<file path="config.mk">
export PLATFORM = asap7
export DESIGN_NAME = pred_lt_3
export DESIGN_NICKNAME = d
export VERILOG_FILES = /design/src/rtl/pred_lt_3.sv
export SDC_FILE = /design/constraint.sdc
export NUM_CORES = 1
export LEC_CHECK = 0
export BUFFER_PORTS_ARGS = -buffer_cell BUFx4_ASAP7_75t_R
export CAP_MARGIN = 20
export CORE_ASPECT_RATIO = 1.1
export CORE_MARGIN = 1.2
export CORE_UTILIZATION = 50
export CORNER = BC
export CTS_CLUSTER_DIAMETER = 20
export DETAILED_ROUTE_END_ITERATION = 12
export GPL_TIMING_DRIVEN = 1
export PLACE_DENSITY = 0.81
export SLEW_MARGIN = 20
export SYNTH_ARGS = -nofsm -noshare
export SYNTH_HDL_FRONTEND = slang
export SYNTH_SLANG_ARGS = --single-unit
</file>
<file path="constraint.sdc">
# times in ps, capacitances in fF
create_clock -name clk -period 660 [get_ports clk]
set_clock_uncertainty 15 [all_clocks]
set_input_delay 33 -clock clk [delete_from_list [all_inputs] [get_ports clk]]
set_output_delay 33 -clock clk [all_outputs]
set_load 2 [all_outputs]
</file>
<file path="src/rtl/pred_lt_3.sv">
// pred_lt_3: 1/3-resolution fractional-pitch long-term predictor.
// For each output sample j, 20 taps of the inter_3l filter are accumulated
// through an external saturating L_mac. The sample is then rounded and written
// back to exc[j]. Later taps may read samples written earlier in the same call.
// Optional build macro: PRED_LT3_ROUND_SAT_EN saturates the rounding add
// (default: the rounding add wraps in 32 bits).
module pred_lt_3 #(
    parameter logic [11:0] INTER_3L_BASE = 12'd0,
    parameter int          L_INTER10     = 10
) (
    input  logic        clk,
    input  logic        reset,
    input  logic        start,
    output logic        done,
    input  logic [11:0] exc,
    input  logic [15:0] T0,
    input  logic [15:0] frac,
    input  logic [15:0] L_subfr,
    output logic [11:0] readAddr,
    input  logic [31:0] readIn,
    output logic [11:0] writeAddr,
    output logic [31:0] writeOut,
    output logic        writeEn,
    output logic [11:0] constantMemAddr,
    input  logic [31:0] constantMemIn,
    output logic [15:0] L_mac_a,
    output logic [15:0] L_mac_b,
    output logic [31:0] L_mac_c,
    input  logic [31:0] L_mac_in
);

    localparam int            NTERMS = 2 * L_INTER10;
    localparam int            KW     = $clog2(NTERMS);
    localparam logic [KW-1:0] K_LAST = KW'(NTERMS - 1);

    typedef enum logic [2:0] {
        S_INIT, S_SETUP, S_ADDR, S_MAC, S_WRITE, S_DONE
    } state_t;

    state_t        state_q, state_d;
    logic [11:0]   exc_q, exc_d;
    logic [11:0]   t0_q, t0_d;
    logic [11:0]   x0_q, x0_d;
    logic [15:0]   frac_q, frac_d;
    logic [15:0]   lsub_q, lsub_d;
    logic [15:0]   j_q, j_d;
    logic [1:0]    f_q, f_d;
    logic [KW-1:0] k_q, k_d;
    logic [31:0]   s_q, s_d;

    logic [11:0]   read_addr_q, read_addr_d;
    logic [11:0]   coef_addr_q, coef_addr_d;
    logic [11:0]   write_addr_q, write_addr_d;
    logic [31:0]   write_out_q, write_out_d;
    logic          write_en_q, write_en_d;
    logic          done_q, done_d;

    logic [11:0]   tap_i, tap_3i;
    logic [31:0]   rsum;
    logic          unused_bits;

    // Sequencer: next state, counters, latched call arguments and accumulator
    always_comb begin
        state_d = state_q;
        exc_d   = exc_q;
        t0_d    = t0_q;
        frac_d  = frac_q;
        lsub_d  = lsub_q;
        x0_d    = x0_q;
        f_d     = f_q;
        k_d     = k_q;
        j_d     = j_q;
        s_d     = s_q;
        unique case (state_q)
            S_INIT: begin
                if (start) begin
                    state_d = S_SETUP;
                    exc_d   = exc;
                    t0_d    = T0[11:0];
                    frac_d  = frac;
                    lsub_d  = L_subfr;
                end
            end
            S_SETUP: begin
                // f = -frac; a negative f is folded to f+3 with x0 moved back one
                x0_d = exc_q - t0_q;
                f_d  = 2'd0;
                if ($signed(frac_q) > 16'sd0) begin
                    f_d  = 2'd2;
                    x0_d = exc_q - t0_q - 12'd1;
                end else if ($signed(frac_q) < 16'sd0) begin
                    f_d = 2'd1;
                end
                j_d     = '0;
                k_d     = '0;
                s_d     = '0;
                state_d = S_ADDR;
            end
            S_ADDR: begin
                state_d = S_MAC;
            end
            S_MAC: begin
                s_d = L_mac_in;
                if (k_q == K_LAST) begin
                    state_d = S_WRITE;
                end else begin
                    k_d     = k_q + KW'(1);
                    state_d = S_ADDR;
                end
            end
            S_WRITE: begin
                if (j_q + 16'd1 >= lsub_q) begin
                    state_d = S_DONE;
                end else begin
                    j_d     = j_q + 16'd1;
                    k_d     = '0;
                    s_d     = '0;
                    state_d = S_ADDR;
                end
            end
            S_DONE: begin
                state_d = S_INIT;
            end
            default: begin
                state_d = S_INIT;
            end
        endcase
    end

    // Output values for the coming cycle, derived from the next state so they register cleanly.
    // Even terms use the x1 side (mem[x0+j-i], C[f+3i]); odd terms use the x2 side
    // (mem[x0+j+1+i], C[3-f+3i]).
    always_comb begin
        tap_i       = 12'(k_d[KW-1:1]);
        tap_3i      = tap_i * 12'd3;
        read_addr_d = '0;
        coef_addr_d = '0;
        if (state_d == S_ADDR) begin
            if (!k_d[0]) begin
                read_addr_d = x0_d + j_d[11:0] - tap_i;
                coef_addr_d = INTER_3L_BASE + 12'(f_d) + tap_3i;
            end else begin
                read_addr_d = x0_d + j_d[11:0] + 12'd1 + tap_i;
                coef_addr_d = INTER_3L_BASE + 12'd3 - 12'(f_d) + tap_3i;
            end
        end
        rsum = s_d + 32'h0000_8000;
`ifdef PRED_LT3_ROUND_SAT_EN
        if (!s_d[31] && rsum[31]) begin
            rsum = 32'h7FFF_FFFF;
        end
`endif
        write_en_d   = (state_d == S_WRITE);
        write_addr_d = write_en_d ? (exc_q + j_d[11:0]) : '0;
        write_out_d  = write_en_d ? {{16{rsum[31]}}, rsum[31:16]} : '0;
        done_d       = (state_d == S_DONE);
    end

    // State, datapath and registered outputs
    always_ff @(posedge clk) begin
        if (reset) begin
            state_q      <= S_INIT;
            exc_q        <= '0;
            t0_q         <= '0;
            frac_q       <= '0;
            lsub_q       <= '0;
            x0_q         <= '0;
            f_q          <= '0;
            k_q          <= '0;
            j_q          <= '0;
            s_q          <= '0;
            read_addr_q  <= '0;
            coef_addr_q  <= '0;
            write_addr_q <= '0;
            write_out_q  <= '0;
            write_en_q   <= 1'b0;
            done_q       <= 1'b0;
        end else begin
            state_q      <= state_d;
            exc_q        <= exc_d;
            t0_q         <= t0_d;
            frac_q       <= frac_d;
            lsub_q       <= lsub_d;
            x0_q         <= x0_d;
            f_q          <= f_d;
            k_q          <= k_d;
            j_q          <= j_d;
            s_q          <= s_d;
            read_addr_q  <= read_addr_d;
            coef_addr_q  <= coef_addr_d;
            write_addr_q <= write_addr_d;
            write_out_q  <= write_out_d;
            write_en_q   <= write_en_d;
            done_q       <= done_d;
        end
    end

    // MAC operands are only presented while the sample/coefficient data is valid
    always_comb begin
        L_mac_a = '0;
        L_mac_b = '0;
        L_mac_c = '0;
        if (state_q == S_MAC) begin
            L_mac_a = readIn[15:0];
            L_mac_b = constantMemIn[15:0];
            L_mac_c = s_q;
        end
    end

    assign readAddr        = read_addr_q;
    assign constantMemAddr = coef_addr_q;
    assign writeAddr       = write_addr_q;
    assign writeOut        = write_out_q;
    assign writeEn         = write_en_q;
    assign done            = done_q;

    assign unused_bits = ^{readIn[31:16], constantMemIn[31:16], T0[15:12], rsum[15:0]};

endmodule

</file>
Yosys cells after proc, flatten, opt, wreduce, memory -nomap -nowiden
Cells that the tools add are included.
Storage, ports and cells
  register bits after elaboration: 180
  latch bits: 0
  RAM bits: 0
  ROM bits: 0
  input port bits: 159
  output and inout bits: 134
  logic and storage cells: 72
  memories kept: 0
Cells by class
  add/sub/neg operators: 13
  $mul: 1
  divide/modulo/power cells: 0
  $lt $le $gt $ge: 3
  equality and inequality tests: 9
  shifts and indexed selects: 0
  multiplexer cells: 21
  bitwise operators: 2
  reduce and logical (&&, ||, !) cells: 6
Operator list (count)
  32-bit case mux with 3 select lines: 1
  32-bit 2-to-1 mux: 2
  12-bit 2-to-1 mux: 4
  16-bit 2-to-1 mux: 3
  32-bit by 16-bit adder with 32-bit output (second input constant): 1
  16-bit case mux with 2 select lines: 1
  12-bit adder: 2
  16-bit by 1-bit adder with 16-bit output (second input constant): 1
  16-bit >= comparator: 1
  16-bit by 1-bit greater-than comparator with 1-bit output (second input constant): 1
  16-bit by 1-bit less-than comparator with 1-bit output (second input constant): 1
  3-bit case mux with 5 select lines: 1
  5-bit case mux with 3 select lines: 1
  12-bit by 1-bit adder with 12-bit output (second input constant): 1
  12-bit by 4-bit adder with 12-bit output: 1
  12-bit by 1-bit subtractor with 12-bit output (second input constant): 1
  12-bit subtractor: 1
  12-bit by 4-bit subtractor with 12-bit output: 1
  5-bit 2-to-1 mux: 2
  3-bit by 2-bit equality test with 1-bit output (second input constant): 3
  3-bit equality test (second input constant): 3
  3-bit 2-to-1 mux: 3
  3-bit by 7-bit adder with 8-bit output: 1
  2-bit by 6-bit adder with 7-bit output: 1
  other kinds (13): 17

Longest topological paths before layout
Gate-level depths: netlist (run 1).
  depth in word-level cells: 8
  depth in mapped cells: 25
  depth with buffers taken out: 24

Worst setup path after synthesis (run 1)
No wires, ideal clock.
  path type: register -> register
  from: reg j_q[4]
  to: reg read_addr_q[11], in the netlist readAddr[11]
  setup time: 7.6 ps
  arrival time: 610.0 ps
  data required time: 637.4 ps
  slack: 27.4 ps
  cell stages (with the launch flop): 23
  buffers on the path: 2
  period minus slack after synthesis: 632.6 ps
  cells stage by stage: DFFHQNx1 -> BUFx6f -> OR4x1 -> OR5x1 -> OR4x2 -> AND3x1 -> OA211x2 -> OR3x1 -> AO21x1 -> AO21x2 -> BUFx3 -> AND3x1 -> NOR2x1 -> NOR2x1 -> FAx1 -> OA33x2 -> AO22x1 -> MAJx2 -> AND3x1 -> AND2x2 -> AO22x1 -> OA211x2 -> AO21x1
On the way
  longest elaborated chain between the ends: 8
  elaborated cells on any way between the ends: 16
  those cells by class: add/sub: 5; order compare: 1; eq/ne: 1; mux: 7; bitwise: 1; reduce/logical: 1
Ends and longest elaborated chain
  from (decl): RTL line 46  | logic [15:0] j_q, j_d;
  from (signal assigned): RTL line 187  | j_q <= j_d;
  16-bit by 1-bit adder with 16-bit output: RTL line 112, 115
  16-bit >= comparator: RTL line 112  | if (j_q + 16'd1 >= lsub_q) begin
  16-bit 2-to-1 mux: RTL line 112
  16-bit case mux with 2 select lines: RTL line 74  | unique case (state_q)
  12-bit adder: RTL line 140, 143
  12-bit by 1-bit adder with 12-bit output: RTL line 143  | read_addr_d = x0_d + j_d[11:0] + 12'd1 + tap_i;
  12-bit by 4-bit adder with 12-bit output: RTL line 143
  12-bit 2-to-1 mux: RTL line 139  | if (!k_d[0]) begin
  to (signal assigned): RTL line 189  | read_addr_q <= read_addr_d;
  to (decl): RTL line 51  | logic [11:0] read_addr_q, read_addr_d;
Parallel ways exist; a longest one is shown, timed or not. The select of a mux whose other input is x is not followed.
A chain may end at the register's enable or synchronous reset.

Final worst setup path (run 1)
  from: reg j_q[5]
  to: reg write_out_q[14], in the netlist writeOut[14]
On the way
  longest elaborated chain between the ends: 7
  elaborated cells on any way between the ends: 10
  those cells by class: add/sub: 2; order compare: 1; eq/ne: 1; mux: 4; bitwise: 1; reduce/logical: 1
Ends and longest elaborated chain
  16-bit by 1-bit adder with 16-bit output *: RTL line 112
  16-bit >= comparator *: RTL line 112
  branches (longest 5 deep; another with 32-bit by 16-bit adder with 32-bit output)
  to (signal assigned): RTL line 192  | write_out_q <= write_out_d;
  to (decl): RTL line 54  | logic [31:0] write_out_q, write_out_d;
Every way passes the cells marked *.

==> results of run 1 <==
[flip-flops by register name, indices dropped and copies added, names as in the netlist]
register / cells
state_q: 3
writeEn: 1
writeOut: 16
writeAddr: 12
done: 1
lsub_q: 16
k_q: 5
constantMemAddr: 6
exc_q: 12
x0_q: 12
readAddr: 12
f_q: 2
t0_q: 12
s_q: 32
j_q: 16
frac_q: 16
[what timing repair did]
action	4_1_cts	5_1_grt
endpoints found under the setup margin	0	4
hold buffers	184	18
gates resized for setup	0	0
endpoints found under the hold margin	95	18
setup buffers	0	2
[through the flow]
step / setup WS [ps] / hold WS (ps)
global placement: 19.7 / 30.4
floorplan: 27.4 / 20.6
finish: 23.2 / 0.744
global route: 8.99 / -0.0772
CTS: 12.6 / 0.0175
detailed placement: 13.5 / 30.8
[worst min-delay path by stage]
| stage | start | end | slack [ps] | cells after the start |
|---|---|---|---|---|
| 3_3_place_gp | s_q[9]$_SDFFE_PP0P_ | s_q[9]$_SDFFE_PP0P_ | 30 | 2 |
| 5_1_grt | exc[5] | exc_q[5]$_SDFFE_PP0P_ | -0.08 | 4 |
| 6_report | reset | s_q[31]$_SDFF_PP0_ | 0.7 | 2 |
| 4_1_cts | T0[10] | t0_q[10]$_SDFFE_PP0P_ | 0.02 | 4 |
| 2_1_floorplan | L_mac_in[0] | s_q[0]$_SDFFE_PP0P_ | 21 | 1 |
| 3_5_place_dp | s_q[13]$_SDFFE_PP0P_ | s_q[13]$_SDFFE_PP0P_ | 31 | 2 |
[cells by family (layout without fill, tap and decap cells)]
family,count (synthesis),in the layout,synth area share
simple gates,464,464,0.260
flops,174,174,0.315
other cells,1,6,0.000272
xor+xnor,93,93,0.0927
fa+ha+maj,43,43,0.0382
buf+inv,229,625,0.0818
compound gates,292,292,0.212
[report_power, final]
group | internal (mW) | switching, mW | total, mW
clock | 0.227 | 0.172 | 0.399
combinational | 0.192 | 0.142 | 0.334
sequential | 0.426 | 0.0208 | 0.447
[synth_stat cells (all sizes together)]
| cell | n |
|---|---|
| DFFHQN | 174 |
| AND2 | 137 |
| INV | 129 |
| NAND2 | 114 |
| BUF | 100 |
| NOR2 | 81 |
| OA211 | 74 |
| XNOR2 | 64 |
| AO21 | 56 |
| OA21 | 53 |
| OR3 | 42 |
| AND3 | 41 |
| MAJ | 36 |
| XOR2 | 29 |
| OAI21 | 28 |
| AO32 | 24 |
| OR2 | 19 |
| AOI21 | 12 |
| AO221 | 8 |
| AO22 | 8 |
| OR4 | 8 |
| AND4 | 7 |
| FA | 7 |
| NOR3 | 7 |
| AO31 | 6 |
| AOI22 | 5 |
| OAI22 | 5 |
| AO211 | 4 |
| AOI221 | 4 |
| NAND3 | 4 |
| OR5 | 3 |
| AOI211 | 2 |
| AND5 | 1 |
| OA22 | 1 |
| OA31 | 1 |
| OA33 | 1 |
| TIELO | 1 |
[worst register-to-register path, stage by stage, from the launching register on]
cell and delay, ps:
DFFHQNx1 50, OR4x1 41, OR5x1 50, OR4x2 45, NOR2x1 13, AO21x1 16, AO32x1 18, AND3x1 34
AO21x2 25, BUFx3 39, NAND2x2 23, OA21x2 32, OR5x1 41, OR3x1 33, OR3x2 32, OR3x1 28
OR2x2 25, OR3x2 31, XOR2x2 26, AND2x2 14
[layout make-up]
cell class                 instances  share of cell area
tap                              138              0.0196
tie                                6             0.00128
sequential                       174               0.247
inverter                         129              0.0274
multi-input combinational        892               0.472
timing repair buffer             465               0.201
clock inverter                     9             0.00787
clock buffer                      22              0.0242
[routing by layer]
metal | global-route usage | wire length [µm] | up-vias
M4 | 0.0255 | 336 | 168
M2 | 0.230 | 1340 | 6666
M5 | 0.0300 | 147 | 0
M1 | - | - | 5070
M6 | 0 | 0 | 0
M3 | 0.216 | 1830 | 808
M7 | 0 | 0 | -
==> summary.txt, run 1 <==
status - completed
Rows - 69
area taken by multi-input logic gates - 97.1 µm²
delay-heaviest family, CP - simple AND/OR/NAND/NOR gates
die extent in y - 21.2 µm
Startpoint Class - flop
later-pin clock latency in the skew report - 65 ps
Mean Syn Cell Area - 0.124 µm²
IO Count - 293
Overall Global Routing Usage - 0.103
gp weighted congestion - 0.593
Yosys Warn Count - 1
Core Region - 318 µm²
first-pass GRT wire length - 5670 µm
pwr dens - 5730 mW/mm²
initial DRC count - 280
Reg2Reg Setup Slack - 23 ps
crit path time final - 637 ps
Die X - 19.5 µm
fin crit share - 0.965
worst-margin pin slew - 233 ps
CP Max Fanout - 30
critical path, cell by cell - OR4x1 -> OR5x1 -> OR4x2 -> NOR2x1 -> AO21x1 -> AO32x1 -> AND3x1 -> AO21x2 -> BUFx3 -> NAND2x2 -> OA21x2 -> OR5x1 -> OR3x1 -> OR3x2 -> OR3x1 -> OR2x2 -> OR3x2 -> XOR2x2 -> AND2x2
FF+latch area - 50.7 µm²
slowest CP cell - OR5x1
crit path DAT - 678 ps
worst path required time - 701 ps
Max Clk Rate - 1.57 GHz
Yosys reg bits - 174
max cap viols - 0
H-tree depth - 4
cell area after synthesis - 161 µm²
CTS Sinks - 174
CP peak stage delay - 50 ps
WS Path Type - reg2reg
Finished Layout Cells - 1835
fillers - 1459
clock root cell - BUFx4
drt first pass iters - 6
via count of the first global-routing pass - 11500
post-route cell area - 206 µm²
reg2reg path depth - 19
r2r endpoint - writeOut[14]$_SDFF_PP0_
setup violators final - 0
Rel. slew slack - 0.270
Leakage - 144 nW
Post-Place Cells - 1600
n_diodes - 0
share of layout cells above drive strength 1 - 0.549
Final Max Tran Viols - 0
buffers plus inverters on the worst setup path - 1
most frequent cells in the layout - 251 x BUFx4, 203 x BUFx2, 174 x DFFHQNx1, 137 x AND2x2, 129 x INVx1
post-synth top area share - 0.315
DP HPWL - 2610 µm
RSZ-0062 raised after global routing - false
Critical Path Sink - writeOut[14]$_SDFF_PP0_
drt via density - 6.93
CTS tree - done
Setup TNS Final - 0 ps
Starting Density - 0.507
wire length per cell - 1.99 µm
TritonCTS Buffers - 17
DRC Markers - 0
Synth area leaders - DFFHQNx1 32%, AND2x2 7.4%, XNOR2x2 6.3%, NAND2x1 6.1%, OA211x2 5.4%
Worst setup EP type - flop
gr ovfl total - 0
Synth area leader - DFFHQNx1
reg2reg start - j_q[5]$_SDFF_PP0_
Netlist cell types - 46
via count - 12700
clock buffer depth - 2
VDD IR max - 2990 µV
clk slew on worst S/H paths - 16 ps
Syn-to-layout area delta - 27.8%
Crit path depth - 19
Worst Setup SP - j_q[5]$_SDFF_PP0_
die area - 414 µm²
Final Hold Vio Count - 0
Pwr Total - 1.18 mW
commonest non-fill, non-tap cell in the layout - BUFx4
Mapped Cells - 1296
port bufs - 250
pin count of the biggest net entering global routing - 71
Min-Delay Path Class - in2reg
Routed WL - 3650 µm
dpl cell area - 184 µm²
Antenna Nets Post-Route - 0
Nets - 1851
sequential-to-total area share from yosys stat - 0.315
Final Util - 0.647
(Power assumes the default switching activity.)
==> run 2, diff against run 1 <==
Settings changed: BUFFER_PORTS_ARGS -buffer_cell BUFx4_ASAP7_75t_R to -buffer_cell BUFx2_ASAP7_75t_R.
==> run 2 against run 1 <==
Against the previous run:
- non-clock buffer count up 52
- via count increased by 0.94%
- final area is 1.8% lower
- die area unchanged
- clock-buffer cell count down 2
- power down 2.9%
- critical endpoint unchanged
==> summary.txt, run 2 (synthesis results as in run 1) <==
status - completed
n_diodes - 0
max cap viols - 0
delay-heaviest family, CP - simple AND/OR/NAND/NOR gates
Worst Setup SP - j_q[5]$_SDFF_PP0_
via count of the first global-routing pass - 12100
fillers - 1539
Nets - 1903
wl on M2 - 1350 µm
TritonCTS Buffers - 17
Most flops, register - s_q
Routed WL - 3690 µm
via count - 12800
worst path required time - 702 ps
most frequent cells in the layout - 503 x BUFx2, 174 x DFFHQNx1, 137 x AND2x2, 128 x INVx1, 113 x NAND2x1
wire length per cell - 1.96 µm
RSZ-0062 raised after global routing - false
commonest non-fill, non-tap cell in the layout - BUFx2
Final Hold Vio Count - 0
Setup TNS Final - 0 ps
crit path DAT - 680 ps
worst-margin pin slew - 224 ps
first-pass GRT wire length - 5850 µm
max reg flops - 32
Final Max Tran Viols - 0
Startpoint Class - flop
Max Clk Rate - 1.57 GHz
CP peak stage delay - 50 ps
dpl cell area - 177 µm²
Antenna Nets Post-Route - 0
VDD IR max - 2570 µV
WHS - 2.09 ps
later-pin clock latency in the skew report - 66 ps
Leakage - 137 nW
clock buffer depth - 2
M3 routed WL - 1880 µm
CP Max Fanout - 30
Reg2Reg Setup Slack - 23 ps
die area - 414 µm²
gr ovfl total - 0
Syn-to-layout area delta - 25.5%
min setup slack post-route - 22.5 ps
post_cts resized - 0
fin crit share - 0.966
setup violators final - 0
die extent in y - 21.2 µm
DRC Markers - 0
clk slew on worst S/H paths - 14 ps
Post-Place Setup Slack - 10.0 ps
r2r endpoint - writeOut[14]$_SDFF_PP0_
drt first pass iters - 4
Post-Place Cells - 1602
DP HPWL - 2600 µm
drt via density - 6.80
slowest CP cell - DFFHQNx1
M4 WL post-DR - 311 µm
critical path, cell by cell - OR4x1 -> OR5x1 -> OR4x2 -> NOR2x1 -> AO21x1 -> AO32x1 -> AND3x1 -> AO21x2 -> BUFx3 -> NAND2x2 -> OA21x2 -> OR5x1 -> OR3x1 -> OR3x2 -> OR3x1 -> OR2x2 -> OR3x2 -> XOR2x2 -> AND2x2
Rows - 69
H-tree depth - 4
pwr dens - 5670 mW/mm²
Overall Global Routing Usage - 0.106
WS Path Type - reg2reg
Starting Density - 0.507
reg2reg path depth - 19
clock root cell - BUFx4
pin count of the biggest net entering global routing - 70
Min-Delay Startpoint - L_mac_in[13]
Min-Delay Path Depth - 5
initial DRC count - 279
Worst setup EP type - flop
share of layout cells above drive strength 1 - 0.563
Hold EP - s_q[13]$_SDFFE_PP0P_
port bufs - 250
CTS tree - done
CTS Sinks - 174
Die X - 19.5 µm
Rel. slew slack - 0.299
gp weighted congestion - 0.594
crit path time final - 637 ps
reg2reg start - j_q[5]$_SDFF_PP0_
Min-Delay Path Class - in2reg
Finished Layout Cells - 1888
post-route cell area - 202 µm²
IO Count - 293
Core Region - 318 µm²
buffers plus inverters on the worst setup path - 1
[run 2: cell types whose count changed in the layout (fill, tap and decap cells not counted)]
cell,change
BUFx12,-1
BUFx2,+300
BUFx24,-2
BUFx3,+2
BUFx4,-250
BUFx4f,+1
CKINVDCx5p33,-1
CKINVDCx6p67,+1
CKINVDCx8,+2
INVx1,-1
INVx2,+1
INVx3,+1
[run 2: worst register-to-register path, delay by kind of cell (launching register included)]
kind,cells,stage delay (ps)
DFF,1,50
and+or+nand+nor,13,413
xor gates and xnor gates,1,26
buffers and inverters,1,38
AOI/OAI and AO/OA,4,90
[run 2: worst max path at each step]
stage,cells after the start,endpoint
after CTS,20,readAddr[11]$_SDFF_PP0_
after floorplan,22,readAddr[11]$_SDFF_PP0_
final,19,writeOut[14]$_SDFF_PP0_
after detailed placement,20,readAddr[11]$_SDFF_PP0_
after global routing,19,writeOut[14]$_SDFF_PP0_
after global placement,20,readAddr[11]$_SDFF_PP0_
[run 2: layout make-up]
type                    instances  area [µm²]  share of cell area
multi-input cells             892        97.1               0.481
clock buffers                  20        3.99              0.0198
well taps                     138        4.02              0.0199
flip-flops and latches        174        50.7               0.251
repair buffers                517        37.9               0.188
clock inverters                12        2.36              0.0117
tie cells                       6       0.262             0.00130
inverters                     129        5.66              0.0280
[run 2: layer usage]
layer,global-route usage,vias up,part of all wire
M1,-,5174,-
M2,0.227,6753,0.37
M3,0.229,737,0.51
M4,0.0265,167,0.084
M5,0.0315,0,0.041
M6,0,0,0
M7,0,-,0
[run 2: what timing repair did]
action / 4_1_cts / 5_1_grt
setup buffers: 0 / 2
hold buffers: 251 / 1
endpoints found under the hold margin: 98 / 1
endpoints found under the setup margin: 0 / 2
[run 2: where the power goes]
group / switching, mW / leakage (nW) / internal (mW)
Sequential: 0.0212 / 28.4 / 0.426
Clock: 0.178 / 4.96 / 0.186
Combinational: 0.146 / 104 / 0.190
[run 2: stage by stage]
stage / utilization / total power [mW]
after floorplan: - / 0.718
after global placement: 0.557 / 0.750
after detailed placement: 0.557 / 0.753
after CTS: 0.635 / 1.14
after global routing: 0.636 / 1.17
final: 0.636 / 1.15
==> run 3, diff against run 2 <==
Settings changed: CORE_UTILIZATION 50 to 32, PLACE_DENSITY 0.81 to 0.59.
Clock period 660 ps to 690 ps, I/O delays scaled along.
==> run 3 against run 2 <==
Against the previous run:
- clock power rose by 29%
- highest routed layer unchanged
- sequential power fell by 4%
- flip-flop and latch count did not move
- largest cell class unchanged
==> summary.txt, run 3 (synthesis results as in run 1) <==
Post-Place Cells - 1633
Rows - 86
DRC Markers - 0
n_diodes - 0
Post-Place Setup Slack - 48.6 ps
port bufs - 250
Max Clk Rate - 1.55 GHz
die extent in y - 25.9 µm
setup violators final - 0
max reg flops - 32
H-tree depth - 4
RSZ-0062 raised after global routing - false
Combinational Power Share - 0.262
Reg2Reg Setup Slack - 47 ps
CP Max Fanout - 24
Setup TNS Final - 0 ps
VDD IR max - 3000 µV
Leakage - 139 nW
Final Util - 0.412
drt via density - 6.59
via count - 12600
Starting Density - 0.325
clk slew on worst S/H paths - 12 ps
Die X - 23.8 µm
via count of the first global-routing pass - 11800
die area - 617 µm²
TritonCTS Buffers - 17
Min-Delay Path Class - in2reg
worst path required time - 726 ps
reg2reg path depth - 19
most frequent cells in the layout - 495 x BUFx2, 174 x DFFHQNx1, 137 x AND2x2, 128 x INVx1, 113 x NAND2x1
DP HPWL - 2860 µm
initial DRC count - 338
worst-margin pin slew - 232 ps
Nets - 1891
Finished Layout Cells - 1910
Rel. slew slack - 0.276
Final Max Tran Viols - 0
crit path DAT - 680 ps
CTS Sinks - 174
first-pass GRT wire length - 5940 µm
post-route cell area - 204 µm²
dpl cell area - 178 µm²
sw frac - 0.281
Routed WL - 3840 µm
Most flops, register - s_q
pwr dens - 5960 mW/mm²
later-pin clock latency in the skew report - 63 ps
WS Path Type - reg2reg
IO Count - 293
crit path time final - 643 ps
Final Hold Vio Count - 0
Core Region - 495 µm²
Worst setup EP type - flop
max cap viols - 0
gp weighted congestion - 0.595
commonest non-fill, non-tap cell in the layout - BUFx2
register share of total power - 0.353
fillers - 2399
Antenna Nets Post-Route - 0
min setup slack post-route - 46.6 ps
drt first pass iters - 4
gr ovfl total - 0
clock buffer depth - 2
Overall Global Routing Usage - 0.0751
NetSw - 0.342 mW
Min-Delay Path Depth - 5
fin crit share - 0.932
share of layout cells above drive strength 1 - 0.560
wire length per cell - 2.01 µm
Clk pwr share - 0.385
pin count of the biggest net entering global routing - 71
status - completed
WHS - 3.93 ps
Int Pwr - 0.874 mW
clock root cell - BUFx8
Syn-to-layout area delta - 26.8%
Startpoint Class - flop
CTS tree - done
Pwr Total - 1.22 mW
## run 3: cell type report
class	instances	area, µm²	area share
Tap cell	172	5.02	0.0246
Multi-Input combinational cell	892	97.1	0.476
Clock buffer	21	6.53	0.0320
Sequential cell	174	50.7	0.249
Clock inverter	11	1.91	0.00935
Timing Repair Buffer	505	37.0	0.181
Tie cell	6	0.262	0.00129
Inverter	129	5.66	0.0277
## run 3: path summary, 6_finish.rpt
path / to / start
min: state_q[0]$_SDFF_PP0_ / start
min reg2reg: x0_q[4]$_SDFF_PP0_ / x0_q[4]$_SDFF_PP0_
max reg2reg: readAddr[10]$_SDFF_PP0_ / j_q[5]$_SDFF_PP0_
max: readAddr[10]$_SDFF_PP0_ / j_q[5]$_SDFF_PP0_
## run 3: metal layers
layer / vias to the layer above / GRT usage / routed length, µm
M1: 5153 / - / -
M2: 6693 / 0.171 / 1560
M3: 591 / 0.146 / 1780
M4: 147 / 0.0266 / 345
M5: 0 / 0.0241 / 149
M6: 0 / 0 / 0
M7: - / 0 / 0
## run 3: timing repair
action | 4_1_cts | 5_1_grt
setup buffers | 0 | 0
gates resized for setup | 0 | 0
endpoints found under the hold margin | 97 | 0
hold buffers | 245 | 0
endpoints found under the setup margin | 0 | 0
## run 3: power by group through the flow
stage,sequential (mW),clock [mW],combinational (mW)
after floorplan,0.435,0,0.252
after global placement,0.440,0,0.283
after detailed placement,0.440,0,0.284
after CTS,0.429,0.478,0.319
after global routing,0.430,0.491,0.333
final,0.429,0.468,0.319
## run 3: critical path, stage by stage, from the launching register on
cell and delay, ps:
DFFHQNx1 52, OR4x1 41, OR5x1 49, OR4x2 45, AND3x1 17, OA211x2 21
OR3x1 27, AO21x1 27, AO21x2 31, BUFx3 33, NAND2x1 33, AO31x2 40
MAJx2 28, AO31x2 24, XNOR2x2 24, AND4x1 27, AND5x1 32, AO31x2 19
XNOR2x2 25, NOR2x1 7
